**src/rtl/fir_xifu_pkg.sv**
```systemverilog
// Shared types and encodings for the FIR XIFU: operation enum, custom-0
// opcode / funct3 values and the control part of an ID-queue entry.
package fir_xifu_pkg;

   typedef enum logic [1:0] {
      OP_LDTAP = 2'd0,
      OP_LDSAM = 2'd1,
      OP_STSAM = 2'd2,
      OP_MAC   = 2'd3
   } fir_xifu_op_e;

   localparam logic [6:0] OPCODE_FIR   = 7'b0001011;
   localparam logic [2:0] FUNCT3_LDTAP = 3'b000;
   localparam logic [2:0] FUNCT3_LDSAM = 3'b001;
   localparam logic [2:0] FUNCT3_STSAM = 3'b010;
   localparam logic [2:0] FUNCT3_MAC   = 3'b011;

   // Register index field as it appears in the instruction word (instr[11:7]).
   localparam int IDX_FIELD_W = 5;

   // Parameter-independent control fields of a queue entry; the id and the
   // operand payload are sized by the queue's own parameters and stored
   // alongside in separate arrays.
   typedef struct packed {
      logic                   valid;
      logic                   committed;
      logic                   killed;
      fir_xifu_op_e           op;
      logic [IDX_FIELD_W-1:0] idx;
   } fir_xifu_id_entry_t;

endpackage

```
**src/rtl/fir_xifu_decoder.sv**
```systemverilog
// Combinational decode of an X-interface instruction word into the FIR
// operation, its register index, which operands it needs and whether it
// writes an integer rd.
import fir_xifu_pkg::*;

module fir_xifu_decoder #(
   parameter int NB_REGS    = 4,
   parameter bit ENABLE_MAC = 1'b1
) (
   input  logic [31:0]            i_instr,
   output logic                   o_accept,
   output fir_xifu_op_e           o_op,
   output logic [IDX_FIELD_W-1:0] o_idx,
   output logic [1:0]             o_rs_needed,
   output logic                   o_writeback
);

   localparam logic [IDX_FIELD_W:0] NB_LIM = (IDX_FIELD_W+1)'(NB_REGS);

   logic [6:0] w_opcode;
   logic [2:0] w_funct3;
   logic       w_idx_ok;

   assign w_opcode = i_instr[6:0];
   assign w_funct3 = i_instr[14:12];
   assign o_idx    = i_instr[11:7];
   assign w_idx_ok = ({1'b0, o_idx} < NB_LIM);

   // Map funct3 to operation and operand needs; anything unknown is rejected.
   always_comb begin
      o_accept    = 1'b0;
      o_op        = OP_LDTAP;
      o_rs_needed = 2'b00;
      o_writeback = 1'b0;
      if (w_opcode == OPCODE_FIR && w_idx_ok) begin
         case (w_funct3)
            FUNCT3_LDTAP: begin
               o_accept    = 1'b1;
               o_op        = OP_LDTAP;
               o_rs_needed = 2'b01;
            end
            FUNCT3_LDSAM: begin
               o_accept    = 1'b1;
               o_op        = OP_LDSAM;
               o_rs_needed = 2'b01;
            end
            FUNCT3_STSAM: begin
               o_accept    = 1'b1;
               o_op        = OP_STSAM;
               o_writeback = 1'b1;
            end
            FUNCT3_MAC: begin
               if (ENABLE_MAC) begin
                  o_accept    = 1'b1;
                  o_op        = OP_MAC;
                  o_rs_needed = 2'b11;
               end
            end
            default: ;
         endcase
      end
   end

endmodule

```
**src/rtl/fir_xifu_id_queue.sv**
```systemverilog
// ID stage of the FIR XIFU: accepts decoded instructions from the XIF issue
// channel into an in-order queue, records commit/kill per entry from the
// commit channel and hands committed, non-killed heads to EX.
//
// Handshakes: a transfer happens on a rising clk_i edge where valid and ready
// are both high. The issue side additionally needs issue_accept_o high to
// push; a rejected transfer completes but stores nothing. id2ex_* data is
// held stable while id2ex_valid_o is high and id2ex_ready_i is low.
import fir_xifu_pkg::*;

module fir_xifu_id_queue #(
   parameter int DEPTH      = 4,
   parameter int NB_REGS    = 4,
   parameter int ID_WIDTH   = 4,
   parameter int XLEN       = 32,
   parameter bit ENABLE_MAC = 1'b1
) (
   input  logic                       clk_i,
   input  logic                       rst_ni,
   input  logic                       issue_valid_i,
   output logic                       issue_ready_o,
   input  logic [31:0]                issue_instr_i,
   input  logic [ID_WIDTH-1:0]        issue_id_i,
   input  logic [2*XLEN-1:0]          issue_rs_i,
   input  logic [1:0]                 issue_rs_valid_i,
   output logic                       issue_accept_o,
   output logic                       issue_writeback_o,
   input  logic                       commit_valid_i,
   input  logic [ID_WIDTH-1:0]        commit_id_i,
   input  logic                       commit_kill_i,
   output logic                       id2ex_valid_o,
   input  logic                       id2ex_ready_i,
   output logic [1:0]                 id2ex_op_o,
   output logic [ID_WIDTH-1:0]        id2ex_id_o,
   output logic [$clog2(NB_REGS)-1:0] id2ex_idx_o,
   output logic [XLEN-1:0]            id2ex_rs1_o,
   output logic [XLEN-1:0]            id2ex_rs2_o
);

   localparam int PTR_W = $clog2(DEPTH);
   localparam int CNT_W = PTR_W + 1;
   localparam int IDX_W = $clog2(NB_REGS);

   fir_xifu_id_entry_t     r_ctl [DEPTH];
   logic [ID_WIDTH-1:0]    r_id  [DEPTH];
   logic [XLEN-1:0]        r_rs1 [DEPTH];
   logic [XLEN-1:0]        r_rs2 [DEPTH];
   logic [PTR_W-1:0]       r_wptr;
   logic [PTR_W-1:0]       r_rptr;
   logic [CNT_W-1:0]       r_cnt;

   logic                   w_accept;
   fir_xifu_op_e           w_op;
   logic [IDX_FIELD_W-1:0] w_idx;
   logic [1:0]             w_rs_needed;
   logic                   w_writeback;
   logic                   w_full;
   logic                   w_rs_ok;
   logic                   w_push;
   logic                   w_pop;
   logic                   w_drop;
   logic                   w_commit_new;
   fir_xifu_id_entry_t     w_head;
   fir_xifu_id_entry_t     w_new;

   fir_xifu_decoder #(
      .NB_REGS    (NB_REGS),
      .ENABLE_MAC (ENABLE_MAC)
   ) u_decoder (
      .i_instr     (issue_instr_i),
      .o_accept    (w_accept),
      .o_op        (w_op),
      .o_idx       (w_idx),
      .o_rs_needed (w_rs_needed),
      .o_writeback (w_writeback)
   );

   // No push-through: a full queue refuses issue even while it pops.
   assign w_full            = (r_cnt == CNT_W'(DEPTH));
   assign w_rs_ok           = ((issue_rs_valid_i & w_rs_needed) == w_rs_needed);
   assign issue_ready_o     = !w_full && (!w_accept || w_rs_ok);
   assign issue_accept_o    = w_accept;
   assign issue_writeback_o = w_writeback;
   assign w_push            = issue_valid_i && issue_ready_o && w_accept;

   // A commit naming the id being issued lands on the entry being written.
   assign w_commit_new = commit_valid_i && (commit_id_i == issue_id_i);

   // Head release: committed and alive goes to EX, committed and killed is
   // silently dropped, uncommitted blocks.
   assign w_head        = r_ctl[r_rptr];
   assign id2ex_valid_o = w_head.valid && w_head.committed && !w_head.killed;
   assign w_drop        = w_head.valid && w_head.committed && w_head.killed;
   assign w_pop         = (id2ex_valid_o && id2ex_ready_i) || w_drop;

   assign id2ex_op_o  = id2ex_valid_o ? w_head.op             : 2'd0;
   assign id2ex_idx_o = id2ex_valid_o ? w_head.idx[IDX_W-1:0] : '0;
   assign id2ex_id_o  = id2ex_valid_o ? r_id[r_rptr]          : '0;
   assign id2ex_rs1_o = id2ex_valid_o ? r_rs1[r_rptr]         : '0;
   assign id2ex_rs2_o = id2ex_valid_o ? r_rs2[r_rptr]         : '0;

   // Build the control word for a newly pushed entry.
   always_comb begin
      w_new           = '0;
      w_new.valid     = 1'b1;
      w_new.committed = w_commit_new;
      w_new.killed    = w_commit_new && commit_kill_i;
      w_new.op        = w_op;
      w_new.idx       = w_idx;
   end

   // Queue storage, commit search over all live entries, pointers and count.
   always_ff @(posedge clk_i) begin
      if (!rst_ni) begin
         for (int i = 0; i < DEPTH; i++) begin
            r_ctl[i] <= '0;
            r_id[i]  <= '0;
            r_rs1[i] <= '0;
            r_rs2[i] <= '0;
         end
         r_wptr <= '0;
         r_rptr <= '0;
         r_cnt  <= '0;
      end else begin
         for (int i = 0; i < DEPTH; i++) begin
            if (commit_valid_i && r_ctl[i].valid && (r_id[i] == commit_id_i)) begin
               r_ctl[i].committed <= 1'b1;
               r_ctl[i].killed    <= commit_kill_i;
            end
         end
         if (w_push) begin
            r_ctl[r_wptr] <= w_new;
            r_id[r_wptr]  <= issue_id_i;
            r_rs1[r_wptr] <= issue_rs_i[XLEN-1:0];
            r_rs2[r_wptr] <= issue_rs_i[2*XLEN-1:XLEN];
            r_wptr        <= r_wptr + PTR_W'(1);
         end
         if (w_pop) begin
            r_ctl[r_rptr].valid <= 1'b0;
            r_rptr              <= r_rptr + PTR_W'(1);
         end
         r_cnt <= r_cnt + CNT_W'(w_push) - CNT_W'(w_pop);
      end
   end

endmodule

```
**config.mk**
```make
export PLATFORM = asap7
export DESIGN_NAME = fir_xifu_id_queue
export DESIGN_NICKNAME = d
export VERILOG_FILES = /design/src/rtl/fir_xifu_pkg.sv /design/src/rtl/fir_xifu_decoder.sv /design/src/rtl/fir_xifu_id_queue.sv
export SDC_FILE = /design/constraint.sdc
export NUM_CORES = 1
export LEC_CHECK = 0
export ABC_AREA = 1
export BUFFER_PORTS_ARGS = -buffer_cell BUFx2_ASAP7_75t_R
export CORE_MARGIN = 1
export CORE_UTILIZATION = 60
export CORNER = BC
export CTS_CLUSTER_DIAMETER = 20
export CTS_CLUSTER_SIZE = 20
export DETAILED_ROUTE_END_ITERATION = 10
export GPL_TIMING_DRIVEN = 0
export HOLD_SLACK_MARGIN = 3.0
export PLACE_DENSITY = 0.89
export SYNTH_ARGS = -nofsm -noshare
export SYNTH_HDL_FRONTEND = slang
export SYNTH_HIERARCHICAL = 1
export SYNTH_MINIMUM_KEEP_SIZE = 0
export SYNTH_SLANG_ARGS = --single-unit
```
**constraint.sdc**
```tcl
# times in ps, capacitances in fF
create_clock -name clk_i -period 410 [get_ports clk_i]
set_clock_uncertainty 5 [all_clocks]
set_input_delay 41 -clock clk_i [delete_from_list [all_inputs] [get_ports clk_i]]
set_output_delay 41 -clock clk_i [all_outputs]
set_load 5 [all_outputs]
```
---- Word-level counts from Yosys, hierarchy flattened ----
Memories as Yosys holds them, arrays and structs flattened. A register that Yosys moved wholly into a read port is not among the register bits.
Cells that the tools add are included.
word-level totals
  flip-flop bits (word level) ............. 7
  latch bits .............................. 0
  memory bits (writable) .................. 312
  memory bits (read-only) ................. 0
  input port bits ......................... 112
  output and inout port bits .............. 76
  memories kept ........................... 4
memories
  name   words  bits a word  rd ports  clocked after Yosys merged registers in  write ports  RTL line                 text
  r_rs1  4      32           1         1                                        4            fir_xifu_id_queue.sv:46  logic [XLEN-1:0] r_rs1 [DEPTH];
  r_rs2  4      32           1         1                                        4            fir_xifu_id_queue.sv:47  logic [XLEN-1:0] r_rs2 [DEPTH];
  r_ctl  4      10           5         1                                        6            fir_xifu_id_queue.sv:44  fir_xifu_id_entry_t r_ctl [DEPTH];
  r_id   4      4            5         1                                        4            fir_xifu_id_queue.sv:45  logic [ID_WIDTH-1:0] r_id [DEPTH];
operators by class
  $add $sub $neg .......................... 4
  multipliers ............................. 0
  div/mod/pow operators ................... 0
  magnitude comparators ................... 1
  eq/ne operators ......................... 11
  shifts and indexed selects .............. 0
  mux-type cells .......................... 57
  bitwise gates (word level) .............. 9
  reduce and logical (&&, ||, !) cells .... 29
operators by type and width
  operator                                             number
  2-to-1 mux 32 bit                                    4
  OR reduction 32 bit                                  2
  2-to-1 mux 1 bit                                     34
  2-to-1 mux 2 bit                                     15
  == test 4 bit                                        5
  logical AND 1 bit                                    18
  2-to-1 mux 4 bit                                     2
  bitwise OR 1 bit                                     8
  OR reduction 4 bit                                   2
  == test 7 x 4 -> 1 bit (second input constant)       1
  == test 3 x 2 -> 1 bit (second input constant)       2
  case mux 2 bit (3 select lines)                      1
  < comparator 5 x 3 -> 1 bit (second input constant)  1
  adder 2 x 1 -> 2 bit (second input constant)         2
  case mux 2 bit (2 select lines)                      1
  adder 3 x 1 -> 3 bit                                 1
  == test 3 x 1 -> 1 bit (second input constant)       1
  == test 3 bit (second input constant)                1
  zero test 1 bit                                      3
  zero test 3 bit                                      1
  subtractor 3 x 1 -> 3 bit                            1
  AND 2 bit                                            1
  == test 2 bit                                        1
  logical OR 1 bit                                     2
  OR reduction 2 bit                                   1

---- Longest topological paths before layout ----
Gate-level depths: netlist (run 1).
  depth in word-level cells ............... 15
  mapped depth ............................ 12
  depth with buffers taken out ............ 12

---- By module ----
The synthesis (run 1) kept the hierarchy.
modules (own cells, without submodules)
  module             instances  cells each  area an instance (um^2)
  fir_xifu_id_queue  1          1,410       208.421
  fir_xifu_decoder   1          26          3.120

---- Worst setup path after synthesis (run 1) ----
OpenSTA, ideal clock, no wires.
  path kind ............................... input-to-reg
  start ................................... input issue_instr_i[1]
  end ..................................... memory r_ctl[2][5] (netlist bit)
  arrival time ............................ 272.5 ps
  data required time ...................... 393.3 ps
  setup slack ............................. 120.8 ps
  stages .................................. 10
  cells stage by stage .................... AND2x4 -> NAND3x2 -> NOR3x1 -> NAND2x1 -> INVx2 -> NAND3x2 -> NOR2x2 -> NAND2x2 -> BUFx12f -> OAI22x1
RTL lines
  what                RTL line                 text
  start: declaration  fir_xifu_id_queue.sv:22  input logic [31:0] issue_instr_i,
  end: declaration    fir_xifu_id_queue.sv:44

==> impl_metrics.toml, run 1 <==
[worst_setup_path]
cp_max_fo = 10
path_cells = "INVx1, BUFx2, AOI21x1, NAND2x1, NAND2x1, AOI21x1, BUFx2, OA21x2, BUFx2"
reg2reg_depth = 7
path_common_cell = "BUFx2"
r2r_slack_ps = 150
regToRegStartpoint = "r_cnt[1]"
crit_path_end_kind = "primary output"
cp.arrival_ps = 332
r2r-end = "r_rs1[1][25]"
cp_slowest_cell = "DFFHQNx1"
startpoint_type = "register"
critical_path_class = "reg -> out"
critPathRequiredTime_ps = 364
cp_slowest_stage_delay_ps = 46

[sta]
max_freq_mhz = 2640
fin_crit_ps = 378
slew_headroom_pct = 68.4
rsz0062_at_grt = "no"
hold_viol_final = 0
slew_viol_final = 0
final-setup-viol-count = 0
fin_tns_setup_ps = 0
worstMarginPinSlew_ps = 101
min_period_over_period_pct = 92.2

[drt]
drtIter0Drc = 366
vias = 15658
routed_wl_um = 4860
avgViaCountPerCell = 8.22
drt_first_pass_iters = 4
wire_per_inst_um = 2.55
drcViolationCount = 0
drtAntennaViolNets = 0

[pwr]
vdd_drop_max_v = 0.00312
p_leak_nw = 148
p_per_area_mw_per_mm2 = 7570

[placement]
gp_congestion = 0.583
dp_hpwl_um = 3370
io_buffers = 164

[final_layout]
regArea_um2 = 90.1
fill_cells = 1552
drive_above_1_share_pct = 33.3
nets = 1881
syn_to_final_growth_pct = 14.4
multi_input_area_um2 = 103
antenna_cells = 0
final_util_pct = 69.2

[global_routing]
gr-total-overflow = 0
grt_first_pass_wirelength_um = 7620
grt_pass1_vias = 14525
grt_start_max_net_pins = 21
track_usage_pct = 13.4

[worst_hold_path]
hold_depth = 5
hold_class = "in -> reg"
hold_start = "issue_rs_i[6]"
min_to = "r_rs1[2][6]"

[die]
die_h_um = 20.8
core_area_um2 = 349
dieArea_um2 = 431
start_util_pct = 60.5
dieWidth_um = 20.8
io_pins = 188
rows = 69

[clock_tree]
cts_root_buf = "BUFx4"
cts_setup_buffers = 0
htree_levels = 1
cts.clk_slew.worst_paths_ps = 18
cts_tree = "built"
cts_sinks = 309
cts_resized = 0
numCtsBuffers = 19
clock_latency_ps = 73
clockBufferDepth = 3

[yosys]
syn-cell-area_um2 = 211
ys_warn_count = 33
syn_nets = 1546
syn_area_per_cell_um2 = 0.147
synthCells = 1433

[flow_run]
maxCapViolCount = 0

[outcome]
outcome = "complete, no violations"
==> repair_timing <==
action	CTS	global route
setup endpoints to repair	0	0
endpoints found under the hold margin	292	2
hold buffers	148	2
==> cell type report <==
cell class | instances | area share (%)
multi-input combinational | 880 | 42.7
inverter | 109 | 2.02
timing repair buffer | 314 | 9.47
buffer | 135 | 5.42
tap | 138 | 1.66
clock buffer | 19 | 1.28
sequential | 309 | 37.3
clock inverter | 2 | 0.163
==> sequential cells by signal (all words and copies together), names as in the netlist, named ones only <==
register	count
r_cnt	3
r_ctl	28
r_id	16
r_rptr	2
r_rs1	128
r_rs2	128
r_wptr	2
==> cell usage in the layout (no fill, tap or decap), types with 2 or more instances in the layout <==
| cell | instances |
|---|---|
| AND3x1 | 4 |
| AND4x1 | 3 |
| AO21x1 | 148 |
| AOI21x1 | 155 |
| BUFx12f | 14 |
| BUFx2 | 426 |
| BUFx4 | 3 |
| BUFx6f | 8 |
| BUFx8 | 16 |
| DFFHQNx1 | 309 |
| INVx1 | 102 |
| INVx2 | 6 |
| INVx3 | 2 |
| NAND2x1 | 37 |
| NAND2x2 | 3 |
| NAND3x1 | 9 |
| NAND3x2 | 3 |
| NOR2x1 | 27 |
| NOR2x2 | 5 |
| NOR3x1 | 10 |
| OA21x2 | 76 |
| OAI21x1 | 81 |
| OAI22x1 | 223 |
| OR3x1 | 2 |
| OR4x1 | 68 |
| XNOR2x2 | 5 |
| XOR2x2 | 16 |
==> worst max-delay path, delay by kind of cell, from the launching register on <==
kind | cells | cell delay, ps
compound gates | 3 | 77
flops | 1 | 46
buf+inv | 4 | 101
simple gates | 2 | 27
==> power breakdown <==
part	internal, mW	total, mW	switching (mW)	leakage, nW
clock	0.200	0.551	0.351	2.85
sequential	1.13	1.13	0.0000446	51.0
combinational	0.0565	0.150	0.0935	93.7
==> per-layer routing <==
metal | GRT usage, % | routed length (um)
M2 | 32.3 | 1700
M3 | 27.4 | 2380
M4 | 3.11 | 645
M5 | 2.55 | 131
M6 | 0.0145 | 0
M7 | 0.0652 | 2
==> metrics by stage <==
step / area [um^2] / power, mW / instances / setup WS, ps / hold slack (ps)
after detailed placement: 227 / 1.29 / 1735 / 86.5 / 29.3
after global placement: 227 / 1.29 / 1735 / 88.2 / 29.0
final: 242 / 1.83 / 1906 / 31.9 / 5.52
after CTS: 242 / 1.83 / 1904 / 27.8 / 3.21
after floorplan: 211 / 1.26 / 1433 / 121 / 28.3
after global routing: 242 / 1.86 / 1906 / 15.0 / 3.51
==> how the worst max path moves through the flow <==
stage | to | slack [ps]
after detailed placement | r_rs1[0][9] | 87
after global placement | r_rs1[0][26] | 88
after global routing | id2ex_id_o[1] | 15
after CTS | id2ex_id_o[1] | 28
final | id2ex_idx_o[1] | 32
after floorplan | r_ctl[2][5] | 121
Note: power is estimated with default switching activity, not from simulation.
==> inputs of run 2 (changes only) <==
--- a/config.mk
+++ b/config.mk
@@ -18,6 +18,4 @@
 export PLACE_DENSITY = 0.89
 export SYNTH_ARGS = -nofsm -noshare
 export SYNTH_HDL_FRONTEND = slang
-export SYNTH_HIERARCHICAL = 1
-export SYNTH_MINIMUM_KEEP_SIZE = 0
 export SYNTH_SLANG_ARGS = --single-unit
==> run 2 against run 1 <==
Compared with the run above: final cell count grew 2.6%; non-clock buffer count shrank 2; total power grew 4.4%; die area grew 0.72%; combinational power grew 30%; setup slack gained 23 ps.
==> impl_metrics.toml, run 2 <==
[yosys]
syn-cell-area_um2 = 213
yosys.area.top_type_share_pct = 42.3
yosysSeqAreaShare_pct = 42.3
synth_area_leaders = "DFFHQNx1 (42%), OAI22x1 (15%), AOI21x1 (8.2%)"
syn_area_per_cell_um2 = 0.144
synthCells = 1475
synthTopCellsByCount = "DFFHQNx1 (309), OAI22x1 (222), AOI21x1 (149), AO21x1 (148), OA21x2 (146)"
yosys.area.top_type = "DFFHQNx1"
synth_most_common_cell = "DFFHQNx1"
synth-seq-cells = 309
synth_flop_cell = "DFFHQNx1"
ys_warn_count = 1
synth_cell_types = 31
syn_nets = 1588
synthArstFlopShare_pct = 0

[die]
rows = 69
die_h_um = 20.8
start_util_pct = 60.8
core_area_um2 = 350
io_pins = 188
dieWidth_um = 20.8
dieArea_um2 = 434

[worst_setup_path]
critical_path_class = "reg -> out"
critPathRequiredTime_ps = 364
startpoint_type = "register"
cp_max_fo = 10
cp.arrival_ps = 310
crit_path_end_kind = "primary output"

[clock_tree]
cts_sinks = 309
numCtsBuffers = 19
htree_levels = 1
cts_root_buf = "BUFx4"
clockBufferDepth = 3
cts_resized = 0
clock_latency_ps = 74
cts_setup_buffers = 0
cts.clk_slew.worst_paths_ps = 20
cts_tree = "built"

[global_routing]
grt_start_max_net_pins = 21
grt_first_pass_wirelength_um = 7440
track_usage_pct = 13.1
gr-total-overflow = 0
grt_pass1_vias = 14470

[drt]
wire_per_inst_um = 2.45
avgViaCountPerCell = 7.97
vias = 15582
drtIter0Drc = 300
drt_first_pass_iters = 4
drcViolationCount = 0
routed_wl_um = 4790
drtAntennaViolNets = 0

[pwr]
power.switching_uw = 479
p_seq_share_pct = 60.7
p_per_area_mw_per_mm2 = 7830
internal_power_mw = 1.43
vdd_drop_max_v = 0.00345
p_leak_nw = 146
sw_frac_of_total_pct = 25.1
p_clk_share_pct = 29.1
pwr-share-comb_pct = 10.2
p_total_mw = 1.91

[sta]
hold_viol_final = 0
fin_tns_setup_ps = 0
worstMarginPinSlew_ps = 83.7
fin_crit_ps = 356
min_period_over_period_pct = 86.7
rsz0062_at_grt = "no"
slew_headroom_pct = 73.8
slew_viol_final = 0
max_freq_mhz = 2810
final-setup-viol-count = 0

[flow_run]
maxCapViolCount = 0

[placement]
io_buffers = 167
gp_congestion = 0.584
dpl_cell_area_um2 = 229
dp_hpwl_um = 3310

[outcome]
outcome = "complete, no violations"

[final_layout]
top_regs = "r_rs1: 128 flops, r_rs2: 128 flops, r_ctl: 28 flops"
most-common-layout-cells = "BUFx2 (402), DFFHQNx1 (309), OAI22x1 (222), AOI21x1 (149), AO21x1 (148)"
final_common_cell = "BUFx2"
final_util_pct = 69.7
antenna_cells = 0
drive_above_1_share_pct = 37.3
fin_area_um2 = 244
syn_to_final_growth_pct = 14.6
nets = 1931
fill_cells = 1634

[worst_hold_path]
hold_class = "in -> reg"
hold_start = "issue_instr_i[13]"
-- run 2: cell types whose count changed in the layout (fill, tap and decap cells not counted), moves of 6 or more --
cell | previous run | this run
AOI21x1 | 155 | 149
BUFx12f | 14 | 5
BUFx2 | 426 | 402
BUFx3 | 1 | 23
BUFx6f | 8 | 15
NAND2x1 | 37 | 59
NAND2x2 | 3 | 35
NOR2x1 | 27 | 98
NOR3x1 | 10 | 4
OA21x2 | 76 | 146
OAI21x1 | 81 | 15
OR4x1 | 68 | 0
XOR2x2 | 16 | 8
-- run 2: critical path: stages (launching register included) --
cell and delay [ps]:
DFFHQNx1 45, INVx1 39, AO21x1 22, OAI22x1 13, AOI21x1 37, BUFx2 36, OA21x2 21, BUFx2 19
-- run 2: cell type report --
cell class | instances | area [um^2] | share of cell area (%)
well taps | 138 | 4.02 | 1.65
multi-input cells | 930 | 106 | 43.6
clock buffers | 19 | 3.11 | 1.27
flip-flops and latches | 309 | 90.1 | 36.9
repair buffers | 322 | 23.5 | 9.62
plain buffers | 125 | 11.6 | 4.74
clock inverters | 2 | 0.394 | 0.161
inverters | 111 | 4.93 | 2.02
-- run 2: through the flow --
| step | instances | setup WS (ps) | hold WS [ps] |
|---|---|---|---|
| 2_1_floorplan | 1475 | 161 | 27.7 |
| 3_3_place_gp | 1780 | 136 | 28.2 |
| 3_5_place_dp | 1780 | 135 | 29.0 |
| 4_1_cts | 1949 | 56.7 | 4.58 |
| 5_1_grt | 1956 | 44.9 | 3.21 |
| 6_report | 1956 | 54.5 | 5.49 |
-- run 2: power groups by stage --
| stage | Sequential, mW | Clock [mW] | Combinational [mW] |
|---|---|---|---|
| finish | 1.16 | 0.556 | 0.195 |
| global route | 1.16 | 0.581 | 0.202 |
| CTS | 1.16 | 0.553 | 0.192 |
| detailed placement | 1.20 | 0 | 0.161 |
| global placement | 1.20 | 0 | 0.160 |
| floorplan | 1.20 | 0 | 0.125 |
-- run 2: cell families (layout without fill, tap and decap cells) --
kind of cell | Yosys count | count (layout) | synth area share (%)
and+or+nand+nor | 223 | 223 | 10.7
xor gates and xnor gates | 18 | 18 | 1.36
buffers and inverters | 236 | 579 | 7.75
adders and majority gates | 1 | 1 | 0.0958
AOI/OAI and AO/OA | 688 | 688 | 37.8
DFF | 309 | 309 | 42.3
-- run 2: path summary, 6_finish.rpt --
check	cells past startpoint	to	slack, ps
max	7	id2ex_id_o[1]	54
min	4	r_ctl[1][6]	5
max reg2reg	9	r_cnt[1]	140
min reg2reg	1	r_ctl[3][6]	29
-- run 2: repair_timing --
action,in CTS,in global routing
hold endpoints to repair,273,10
hold buffers,148,7
setup endpoints to repair,0,0
-- run 2: per-layer routing --
| layer | global-route usage, % | routed length (um) |
|---|---|---|
| M6 | 0 | 1 |
| M4 | 2.97 | 576 |
| M5 | 2.16 | 126 |
| M2 | 30.1 | 1660 |
| M3 | 28.2 | 2430 |
| M7 | 0 | 0 |
==> inputs of run 3 (changes only) <==
--- a/config.mk
+++ b/config.mk
@@ -5,8 +5,8 @@
 export SDC_FILE = /design/constraint.sdc
 export NUM_CORES = 1
 export LEC_CHECK = 0
-export ABC_AREA = 1
 export BUFFER_PORTS_ARGS = -buffer_cell BUFx2_ASAP7_75t_R
+export CORE_ASPECT_RATIO = 0.6
 export CORE_MARGIN = 1
 export CORE_UTILIZATION = 60
 export CORNER = BC
==> run 3 against run 2 <==
Compared with the run above: synthesized cell count increased by 15%; combinational power decreased by 45%; critical endpoint is now id2ex_idx_o[1]; core utilization increased by 0.49 points; total power increased by 6.2%; first-iteration DRC count increased by 71%; wire length increased by 12%; sequential power about the same; worst hold slack improved by 2.3 ps; sequential share of layout area increased by 0.24 points; clock power increased by 42%; final cell count increased by 9.0%; fmax decreased by 4.3%.
==> impl_metrics.toml, run 3 <==
[outcome]
outcome = "complete, no violations"

[worst_setup_path]
path_common_cell = "BUFx2"
worstSetupEndpoint = "id2ex_idx_o[1]"
critPathRequiredTime_ps = 364
critical_path_class = "reg -> out"
startpoint_type = "register"
r2r_slack_ps = 110
cp_slowest_cell = "DFFHQNx1"
cp.arrival_ps = 326
crit_path_end_kind = "primary output"
r2r-end = "r_cnt[2]"
cp_slowest_stage_delay_ps = 47
path_cells = "INVx1, BUFx2, OA21x2, AO21x1, NOR3x1, BUFx2, OA21x2, BUFx2"
reg2reg_depth = 10
cp_max_fo = 10

[placement]
place_ws_ps = 112
gp_congestion = 0.630
dp_hpwl_um = 3830
place_inst = 1969
io_buffers = 170

[pwr]
vdd_drop_max_v = 0.00408
p_per_area_mw_per_mm2 = 8370
p_leak_nw = 171
p_total_mw = 2.03

[die]
start_util_pct = 60.9
core_area_um2 = 345
die_h_um = 16.5
dieWidth_um = 26.2
rows = 53
dieArea_um2 = 432
io_pins = 188

[yosys]
synthArstFlopShare_pct = 0
synthTopCellsByCount = "DFFHQNx1 (309), INVx1 (307), NAND2x1 (155), AND3x1 (154), OA211x2 (151)"
yosys.area.top_type_share_pct = 42.8
synth_cell_types = 32
ys_warn_count = 1
syn-cell-area_um2 = 211
synth_most_common_cell = "DFFHQNx1"
syn_nets = 1806
synth-seq-cells = 309
synth_area_leaders = "DFFHQNx1 (43%), OA211x2 (8.4%), NAND2x1 (6.4%)"
synthCells = 1693
yosysSeqAreaShare_pct = 42.8
yosys.area.top_type = "DFFHQNx1"
syn_area_per_cell_um2 = 0.124
synth_flop_cell = "DFFHQNx1"

[global_routing]
grt_start_max_net_pins = 21
grt_pass1_vias = 15537
gr-total-overflow = 0
track_usage_pct = 14.7
grt_first_pass_wirelength_um = 8120

[clock_tree]
cts.clk_slew.worst_paths_ps = 13
htree_levels = 1
cts_tree = "built"
clockBufferDepth = 3
cts_root_buf = "BUFx8"
clock_latency_ps = 67
cts_resized = 0
numCtsBuffers = 19
cts_sinks = 309

[sta]
rsz0062_at_grt = "no"
fin_crit_ps = 372
max_freq_mhz = 2690
min_period_over_period_pct = 90.6
hold_viol_final = 0
fin_tns_setup_ps = 0
setup_slack_ps = 38.4
slew_headroom_pct = 75.6
slew_viol_final = 0
final-setup-viol-count = 0
worstMarginPinSlew_ps = 78.0

[final_layout]
most-common-layout-cells = "BUFx2 (447), DFFHQNx1 (309), INVx1 (307), NAND2x1 (155), AND3x1 (154)"
antenna_cells = 0
final_util_pct = 70.2
top_regs = "r_rs1: 128 flops, r_rs2: 128 flops, r_ctl: 28 flops"
nets = 2141
syn_to_final_growth_pct = 15.2
finalNonFillerCells = 2133
drive_above_1_share_pct = 39.6
final_common_cell = "BUFx2"

[drt]
wire_per_inst_um = 2.52
drtIter0Drc = 513
drcViolationCount = 0
avgViaCountPerCell = 8.23
drtAntennaViolNets = 0
vias = 17554
routed_wl_um = 5380
drt_first_pass_iters = 4

[worst_hold_path]
hold_class = "in -> reg"

[flow_run]
maxCapViolCount = 0
## run 3: cell types whose count changed after synthesis, moves of 41 or more
cell / change
AND3x1: +148
AO21x1: -41
AO21x2: +49
AO22x1: +69
AO32x1: +71
AOI21x1: -144
BUFx2: +53
INVx1: +201
NAND2x1: +96
NOR2x1: -90
OA211x2: +151
OA21x2: -66
OAI22x1: -222
## run 3: area by class of cell
class                      count  area, um^2
sequential                   309        90.1
clock inverter                 1       0.321
inverter                     308        13.5
multi-input combinational    931        95.8
tap                          106        3.09
clock buffer                  19        5.66
fill                        1650         103
buffer                       145        11.1
timing repair buffer         314        22.9
## run 3: per-stage QoR
step | hold WS, ps | instance area [um^2]
2_1_floorplan | 38.6 | 211
3_3_place_gp | 40.4 | 226
5_1_grt | 5.43 | 242
6_report | 7.80 | 242
4_1_cts | 4.97 | 242
3_5_place_dp | 40.7 | 226
## run 3: worst min-delay path by stage
| stage | start | depth (start not counted) | slack [ps] | end |
|---|---|---|---|---|
| 4_1_cts | issue_rs_i[38] | 4 | 5 | r_rs2[1][6] |
| 6_report | issue_rs_i[11] | 4 | 8 | r_rs1[1][11] |
| 5_1_grt | issue_rs_i[29] | 4 | 5 | r_rs1[1][29] |
| 2_1_floorplan | issue_instr_i[7] | 1 | 39 | r_ctl[1][0] |
| 3_3_place_gp | r_rs1[3][21] | 2 | 40 | r_rs1[3][21] |
| 3_5_place_dp | r_rs2[3][8] | 2 | 41 | r_rs2[3][8] |
## run 3: layer usage
layer | wire length, um | global-route usage [%] | part of all wire [%] | vias up
M3 | 2380 | 27.6 | 44 | 1761
M2 | 1900 | 37.6 | 35 | 9215
M1 | - | - | - | 6408
M7 | 0 | 0 | 0 | -
M4 | 932 | 4.34 | 17 | 170
M5 | 169 | 2.57 | 3.1 | 0
M6 | 0 | 0 | 0 | 0
## run 3: report_power, final
part	internal, mW	switching [mW]
Clock	0.393	0.394
Sequential	1.14	0.0000265
Combinational	0.0524	0.0545
## run 3: cells by family after synthesis
family                   synth area share [%]
XOR/XNOR                                 1.83
flip-flops                               42.8
AO/OA/AOI/OAI                            28.0
AND/OR/NAND/NOR                          15.5
buffers and inverters                    11.7
adder cells (fa/ha/maj)                0.0970
## run 3: timing repair
| item | CTS | global route |
|---|---|---|
| setup buffers | 0 | 0 |
| endpoints found under the hold margin | 287 | 0 |
| hold buffers | 144 | 0 |
| endpoints found under the setup margin | 0 | 0 |
## run 3: worst max-delay path, delay by kind of cell, from the launching register on
kind                   cells  cell delay (ps)
buffers and inverters      4              102
DFF                        1               47
AOI/OAI and AO/OA          3               66
and+or+nand+nor            1               36
